File: src/rtl/regfile_sb_if.sv
// regfile_sb_if: decode/writeback-side bundle of the scoreboarded register file
interface regfile_sb_if #(parameter int XLEN = 32, parameter int NREGS = 32);
  localparam int AW = $clog2(NREGS);
  logic [AW-1:0] rs1, rs2, waddr, rsv_addr;
  logic [XLEN-1:0] rdata1, rdata2, wdata;
  logic rdy1, rdy2, we, rsv_en, clr_start, clr_busy;
  modport master (output rs1, rs2, we, waddr, wdata, rsv_en, rsv_addr, clr_start,
                  input rdata1, rdata2, rdy1, rdy2, clr_busy);
  modport slave (input rs1, rs2, we, waddr, wdata, rsv_en, rsv_addr, clr_start,
                 output rdata1, rdata2, rdy1, rdy2, clr_busy);
endinterface

File: src/rtl/regfile_sb.sv
// regfile_sb: 2R1W register file with pending-write scoreboard, bypass and sequential clear
module regfile_sb #(
  parameter int XLEN = 32,
  parameter int NREGS = 32,
  parameter int ZERO_REG = 1,
  parameter int BYPASS = 1
) (
  input logic clk,
  input logic rst,
  regfile_sb_if.slave bus
);
  localparam int AW = $clog2(NREGS);
  localparam bit ZR = ZERO_REG != 0;
  localparam bit BP = BYPASS != 0;
  typedef enum logic {IDLE, CLEAR} state_t;
  state_t state;
  logic [AW-1:0] cnt;
  logic [XLEN-1:0] regs [NREGS];
  logic [NREGS-1:0] pend;
  logic busy, z1, z2, byp1, byp2, wz, rz;
  assign busy = state == CLEAR;
  assign bus.clr_busy = busy;
  assign z1 = ZR && bus.rs1 == '0;
  assign z2 = ZR && bus.rs2 == '0;
  assign wz = ZR && bus.waddr == '0;
  assign rz = ZR && bus.rsv_addr == '0;
  assign byp1 = BP && bus.we && !busy && bus.waddr == bus.rs1 && !z1;
  assign byp2 = BP && bus.we && !busy && bus.waddr == bus.rs2 && !z2;
  assign bus.rdata1 = z1 ? '0 : byp1 ? bus.wdata : regs[bus.rs1];
  assign bus.rdata2 = z2 ? '0 : byp2 ? bus.wdata : regs[bus.rs2];
  assign bus.rdy1 = !pend[bus.rs1] || byp1;
  assign bus.rdy2 = !pend[bus.rs2] || byp2;
  // Later assignments win: reservation over writeback, clear over reservation
  always_ff @(posedge clk or posedge rst) begin
    if (rst) begin
      state <= IDLE;
      cnt <= '0;
      pend <= '0;
      for (int i = 0; i < NREGS; i++) regs[i] <= '0;
    end else if (state == IDLE) begin
      if (bus.we && !wz) regs[bus.waddr] <= bus.wdata;
      if (bus.we) pend[bus.waddr] <= 1'b0;
      if (bus.rsv_en && !rz) pend[bus.rsv_addr] <= 1'b1;
      if (bus.clr_start) begin
        state <= CLEAR;
        cnt <= '0;
        pend <= '0;
      end
    end else begin
      regs[cnt] <= '0;
      cnt <= cnt + 1'b1;
      if (cnt == AW'(NREGS - 1)) state <= IDLE;
    end
  end
endmodule

File: src/flat_wrapper.sv
// flat-port wrapper written by rule: the top's interface ports become plain ports
module regfile_sb_flat 
#(
  parameter int XLEN = 32,
  parameter int NREGS = 32,
  parameter int ZERO_REG = 1,
  parameter int BYPASS = 1
)
  (clk, rst, bus_rs1, bus_rs2, bus_we, bus_waddr, bus_wdata, bus_rsv_en, bus_rsv_addr, bus_clr_start, bus_rdata1, bus_rdata2, bus_rdy1, bus_rdy2, bus_clr_busy);
  regfile_sb_if #(.XLEN(XLEN), .NREGS(NREGS)) bus_i ();
  input logic clk;
  input logic rst;
  input wire logic [$bits(bus_i.rs1)-1:0] bus_rs1;
  input wire logic [$bits(bus_i.rs2)-1:0] bus_rs2;
  input wire logic [$bits(bus_i.we)-1:0] bus_we;
  input wire logic [$bits(bus_i.waddr)-1:0] bus_waddr;
  input wire logic [$bits(bus_i.wdata)-1:0] bus_wdata;
  input wire logic [$bits(bus_i.rsv_en)-1:0] bus_rsv_en;
  input wire logic [$bits(bus_i.rsv_addr)-1:0] bus_rsv_addr;
  input wire logic [$bits(bus_i.clr_start)-1:0] bus_clr_start;
  output wire logic [$bits(bus_i.rdata1)-1:0] bus_rdata1;
  output wire logic [$bits(bus_i.rdata2)-1:0] bus_rdata2;
  output wire logic [$bits(bus_i.rdy1)-1:0] bus_rdy1;
  output wire logic [$bits(bus_i.rdy2)-1:0] bus_rdy2;
  output wire logic [$bits(bus_i.clr_busy)-1:0] bus_clr_busy;
  assign bus_i.rs1 = bus_rs1;
  assign bus_i.rs2 = bus_rs2;
  assign bus_i.we = bus_we;
  assign bus_i.waddr = bus_waddr;
  assign bus_i.wdata = bus_wdata;
  assign bus_i.rsv_en = bus_rsv_en;
  assign bus_i.rsv_addr = bus_rsv_addr;
  assign bus_i.clr_start = bus_clr_start;
  assign bus_rdata1 = bus_i.rdata1;
  assign bus_rdata2 = bus_i.rdata2;
  assign bus_rdy1 = bus_i.rdy1;
  assign bus_rdy2 = bus_i.rdy2;
  assign bus_clr_busy = bus_i.clr_busy;
  regfile_sb #(.XLEN(XLEN), .NREGS(NREGS), .ZERO_REG(ZERO_REG), .BYPASS(BYPASS)) u_core (.clk(clk), .rst(rst), .bus(bus_i));
endmodule
File: config.mk
export PLATFORM = asap7
export DESIGN_NAME = regfile_sb_flat
export DESIGN_NICKNAME = d
export VERILOG_FILES = /design/src/rtl/regfile_sb_if.sv /design/src/rtl/regfile_sb.sv /design/src/flat_wrapper.sv
export SDC_FILE = /design/constraint.sdc
export NUM_CORES = 2
export LEC_CHECK = 0
export BUFFER_PORTS_ARGS = -buffer_cell BUFx2_ASAP7_75t_R
export CAP_MARGIN = 10
export CORE_ASPECT_RATIO = 1.4
export CORE_MARGIN = 1.2
export CORE_UTILIZATION = 57
export CORNER = TC
export DETAILED_ROUTE_END_ITERATION = 7
export GPL_TIMING_DRIVEN = 0
export HOLD_SLACK_MARGIN = 5.0
export PLACE_DENSITY = 0.77
export SYNTH_ARGS = -nofsm -noshare
export SYNTH_HDL_FRONTEND = slang
export SYNTH_SLANG_ARGS = --single-unit
File: constraint.sdc
# times in ps, capacitances in fF
create_clock -name clk -period 3440 [get_ports clk]
set_input_delay 344 -clock clk [delete_from_list [all_inputs] [get_ports clk]]
set_output_delay 344 -clock clk [all_outputs]
set_load 2 [all_outputs]
## After elaboration in Yosys (flattened, before gate mapping)

Cells that the tools add are included.

- Input bits: 57
- Logic and storage cells: 120
- Output and inout port bits: 67
- Flip-flop bits (word level): 1,062

- Multiplexer cells: 34
- Reduce and logical (&&, ||, !) cells: 26
- Add/sub/neg operators: 1
- Bitwise logic cells: 9
- Magnitude comparators: 12
- Equal/unequal tests: 3

Operator list:

| operator | number |
|---|---|
| 1024-bit 2-to-1 mux | 2 |
| 1024-bit AND | 1 |
| 1024-bit bitwise mux | 1 |
| 1024-bit NOT | 1 |
| 32-bit 2-to-1 mux | 14 |
| 32-bit binary-select mux with 5-bit select | 2 |
| 32-bit demux with 5-bit select | 2 |
| 32-bit AND | 1 |
| 32-bit NOT | 1 |
| 32-bit OR | 1 |
| 6-bit greater-or-equal comparator, second input constant | 4 |
| 5-bit by 6-bit < comparator with 1-bit output, second input constant | 4 |
| 5-bit NOT with 6-bit output | 4 |
| 5-bit zero test | 4 |
| 6-bit by 1-bit < comparator with 1-bit output, second input constant | 2 |
| 1-bit logical AND | 11 |
| 1-bit binary-select mux with 5-bit select | 2 |
| 1-bit demux with 5-bit select | 2 |
| 5-bit equality test | 2 |
| 5-bit by 1-bit greater-or-equal comparator with 1-bit output, second input constant | 2 |
| 5-bit 2-to-1 mux | 2 |
| 1-bit zero test | 7 |
| 1-bit 2-to-1 mux | 7 |
| 5-bit by 1-bit adder with 5-bit output, second input constant | 1 |
| other kinds (3) | 5 |

## Longest topological paths before layout

- Depth after elaboration: 11
- Gate-level depth with buffers: 10
- Depth with buffers taken out: 6

## Least setup slack after synthesis

Ideal clock, no wire load.

- Kind: input port to output port
- From: in bus_rs1[3]
- To: out bus_rdata1[0]
- Arrival: 581.1 ps
- Data required time: 3,096.0 ps
- Buffers on the path: 3
- Slack: 2,514.9 ps
- Stages: 9
- Cells stage by stage: BUFx4f -> OR5x1 -> OA211x2 -> AND4x1 -> BUFx6f -> NOR2x2 -> BUFx4f -> OA21x2 -> AO221x2

- Word-level cells in the longest chain between the ends: 6
- Elaborated cells between the ends (all ways): 11
- Classes of those cells: 1 x eq/ne; 5 x mux; 1 x bitwise; 4 x reduce/logical

Ends and longest elaborated chain:

| element | line | RTL |
|---|---|---|
| start, declared | flat_wrapper.sv:13 | `input wire logic [$bits(bus_i.rs1)-1:0] bus_rs1;` |
| 5-bit NOT with 6-bit output (not written as such) | regfile_sb.sv:29 | `assign bus.rdata1 = z1 ? '0 : byp1 ? bus.wdata : regs[bus.rs1];` |
| 32-bit binary-select mux with 5-bit select | regfile_sb.sv:29 |  |
| 32-bit 2-to-1 mux (not written as such) (2 in series) | regfile_sb.sv:29 |  |
| 32-bit 2-to-1 mux | regfile_sb.sv:29 |  |
| 32-bit 2-to-1 mux * | regfile_sb.sv:29 |  |
| end, declared | flat_wrapper.sv:21 | `output wire logic [$bits(bus_i.rdata1)-1:0] bus_rdata1;` |

Every way passes the cells marked *; elsewhere a longest branch is shown, timed or not. The select of a mux whose other input is x is not followed.

## Final worst setup path

- From: in bus_rs2[2]
- To: out bus_rdata2[18]

- Word-level cells in the longest chain between the ends: 6
- Elaborated cells between the ends (all ways): 11
- Classes of those cells: 1 x eq/ne; 5 x mux; 1 x bitwise; 4 x reduce/logical

Ends and longest elaborated chain:

| element | line | RTL |
|---|---|---|
| start, declared | flat_wrapper.sv:14 | `input wire logic [$bits(bus_i.rs2)-1:0] bus_rs2;` |
| 5-bit NOT with 6-bit output (not written as such) | regfile_sb.sv:30 | `assign bus.rdata2 = z2 ? '0 : byp2 ? bus.wdata : regs[bus.rs2];` |
| 32-bit binary-select mux with 5-bit select | regfile_sb.sv:30 |  |
| 32-bit 2-to-1 mux (not written as such) (2 in series) | regfile_sb.sv:30 |  |
| 32-bit 2-to-1 mux | regfile_sb.sv:30 |  |
| 32-bit 2-to-1 mux * | regfile_sb.sv:30 |  |
| end, declared | flat_wrapper.sv:22 | `output wire logic [$bits(bus_i.rdata2)-1:0] bus_rdata2;` |

Marks and branches as above.

==> out/qor.csv <==
metric,value,unit
Max-slew headroom,55.5,%
HPWL Detailed,36.4,mm
"Seq/Total Area, Yosys",41.7,%
DRT M2 WL,8.88,mm
Worst-path clk slew,17,ps
Die X,37.2,um
yosys warns,1,
Slew @ Worst Pin,142,ps
fmax,907,MHz
M3 Wirelength,20.4,mm
Routed WL,46.5,mm
Top Metal Used,M7,
max-cap viol count,0,
Die Ht,51.1,um
CP cell instances,"BUFx2, BUFx2, NOR2x1, BUFx2, OA21x2, OR5x1, AO32x1, BUFx2",
routability-driven placement congestion ratio,0.825,
worst setup path category,primary input to output pin,
path depth of the worst reg2reg path,7,
dpl cell area,1040,um^2
clock period minus worst slack,1103,ps
Fillers,9023,
critical path's slowest cell,NOR2x1,
Worst path max stage delay,76,ps
r2r setup slk,3008,ps
root buffer cell,BUFx16f,
asr flop ratio synth,100,%
pre-CTS setup slack,2366,ps
gr usage total,27.9,%
Overall Power,834,uW
CP top delay family,buffers and inverters,
Final #Nets,8588,
die area,1900,um^2
ys flop type,DFFASRHQNx1,
Hold Path Sink,u_core.regs[999],
Final WS setup,2337,ps
cell row count,179,
vias in the first global route,75065,
first-pass GRT wire length,59.4,mm
hold slack,59.3,ps
reg2reg end,u_core.regs[99],
ant diodes,0,
WP data arrival,759,ps
area grow syn2layout,11.2,%
Post-DRT Antenna Nets,0,
final period utilization,32.1,%
status,"finished, final reports clean",
Hold Crit Class,flip-flop to flip-flop,
hold path start,u_core.regs[999],
H-tree depth,2,
Pins Over Slew Limit,0,
Worst Clk Skew,11.7,ps
"Hold-fix buffers, CTS",0,
Num CTS Buffers,55,
CP Capture Type,output pin,
# resized after CTS,0,
Synth Cell Area,964,um^2
cell mode on critical path,BUFx2,
Final Cell Area,1070,um^2
grt ovf,0,
pwr dens,778,nW/um^2
Leakage,0.756,uW
CTS tree,built,
worst hold path cell count,1,
buffers added on ports,118,
Core Region,1680,um^2
worst-path fanout max,10,
Reg-to-Reg Start,u_core.bus.clr_busy,
DRT Pass-1 Iters,6,
Setup Viol. Count Final,0,
initial core utilization,57.5,%
clk buf depth,3,
DR iter-0 viols,4515,
via count,94885,
Seq cells post-synth,1062,
DR WL M4,11.0,mm
final hold violation count,0,
largest net degree at the start of global routing,60,
Netlist cell types,37,
CTS Sinks,1062,
maximum vdd drop,0.572,mV
Worst Path Buf+Inv,4,
CP Launch Type,primary input,
Syn Inst Count,7273,
Synth Area per Inst,0.133,um^2
Worst-Skew Late Latency,105,ps
post-route core utilization,63.9,%
DRC,0,
# Post-CTS Setup Buffers,0,
required time worst endpoint,3096,ps
Via density,10.5,
WL/cell,5.16,um
share of cells above drive strength 1,28.3,%
unrepaired setup endpoints after global routing,no,
I/O pin count,124,
## synth_stat cells (8+ instances only)
library cell / count / area share, %
OR3x1: 348 / 3.2
BUFx3: 85 / 0.77
OA211x2: 1052 / 13
AO221x1: 16 / 0.24
AND2x2: 22 / 0.20
INVx1: 1117 / 5.1
AO32x1: 541 / 6.5
OR5x1: 15 / 0.18
AND4x1: 9 / 0.095
AO22x1: 482 / 6.6
NAND2x1: 1030 / 9.3
OA21x2: 235 / 2.5
AO21x1: 118 / 1.1
NOR2x1: 85 / 0.77
AO221x2: 30 / 0.50
OR2x2: 20 / 0.18
BUFx4f: 12 / 0.15
DFFASRHQNx1: 1062 / 42
BUFx2: 705 / 5.3
AND3x1: 210 / 1.9
BUFx6f: 8 / 0.12
OR4x1: 44 / 0.47
## flip-flops by register name, summed over array words and instances, names as in the netlist
| name | cells |
|---|---|
| u_core.regs | 1024 |
| u_core.pend | 32 |
| u_core.bus.clr_busy | 1 |
| u_core.cnt | 5 |
## layer usage
metal / track usage [%] / vias up
M2: 46.5 / 48314
M3: 53.2 / 14438
M5: 17.6 / 747
M7: 0.954 / -
M4: 20.8 / 4030
M1: - / 27293
M6: 0.952 / 63
## worst reg2reg max path: stages (launching register included)
cell and delay (ps):
DFFASRHQNx1 63, BUFx3 35, AND4x1 63, AND4x1 82
INVx1 34, OA21x2 41, BUFx2 54, AO22x1 46
## worst max path at each step
stage | slack, ps | depth (start not counted) | end | start
floorplan | 111 | 1 | u_core.bus.clr_busy | rst
global placement | -821 | 2 | u_core.regs[792] | rst
detailed placement | 2366 | 10 | bus_rdata1[20] | bus_rs1[1]
CTS | 2366 | 10 | bus_rdata1[20] | bus_rs1[1]
global route | 2354 | 10 | bus_rdata1[20] | bus_rs1[1]
finish | 2337 | 8 | bus_rdata2[18] | bus_rs2[2]
## power by group
part	leakage, uW	internal (uW)	total, uW	switching [uW]
logic	0.559	86.8	247	159
clock network	0.0470	182	324	142
registers	0.150	244	264	19.4
## cell type report
cell class | instances | area (um^2) | share of cell area (%)
Buffer | 812 | 61.9 | 5.77
Clock buffer | 78 | 27.5 | 2.57
Clock inverter | 24 | 2.92 | 0.272
Inverter | 1119 | 49.0 | 4.57
Multi-Input combinational cell | 4279 | 451 | 42.1
Sequential cell | 1062 | 403 | 37.5
Tap cell | 448 | 13.1 | 1.22
Tie cell | 1062 | 46.5 | 4.33
Timing Repair Buffer | 140 | 17.9 | 1.67
## metrics by stage
stage / setup TNS (ps) / std cells
after CTS: 0 / 9024
after detailed placement: 0 / 8922
after global placement: -727041 / 8900
after global routing: 0 / 9024
final: 0 / 9024
after floorplan: 0 / 8334
## logic make-up after synthesis
family	synth area share, %
AOI/OAI and AO/OA	30.2
buffers and inverters	11.5
and+or+nand+nor	16.3
DFF	41.7
xor gates and xnor gates	0.168
other	0.00454
## placed cells by master (no fill, tap or decap), types with 16 or more instances in the layout
| master | count |
|---|---|
| BUFx3 | 85 |
| OA21x2 | 235 |
| AO21x1 | 118 |
| BUFx24 | 70 |
| NAND2x1 | 1030 |
| OA211x2 | 1052 |
| TIEHIx1 | 1062 |
| DFFASRHQNx1 | 1062 |
| OR4x1 | 44 |
| BUFx2 | 828 |
| NOR2x1 | 85 |
| AND2x2 | 22 |
| AND3x1 | 210 |
| OR3x1 | 348 |
| AO32x1 | 541 |
| AO221x1 | 16 |
| INVx1 | 1116 |
| OR2x2 | 20 |
| AO22x1 | 482 |
| AO221x2 | 30 |
Power figures use the tool's default switching activity.
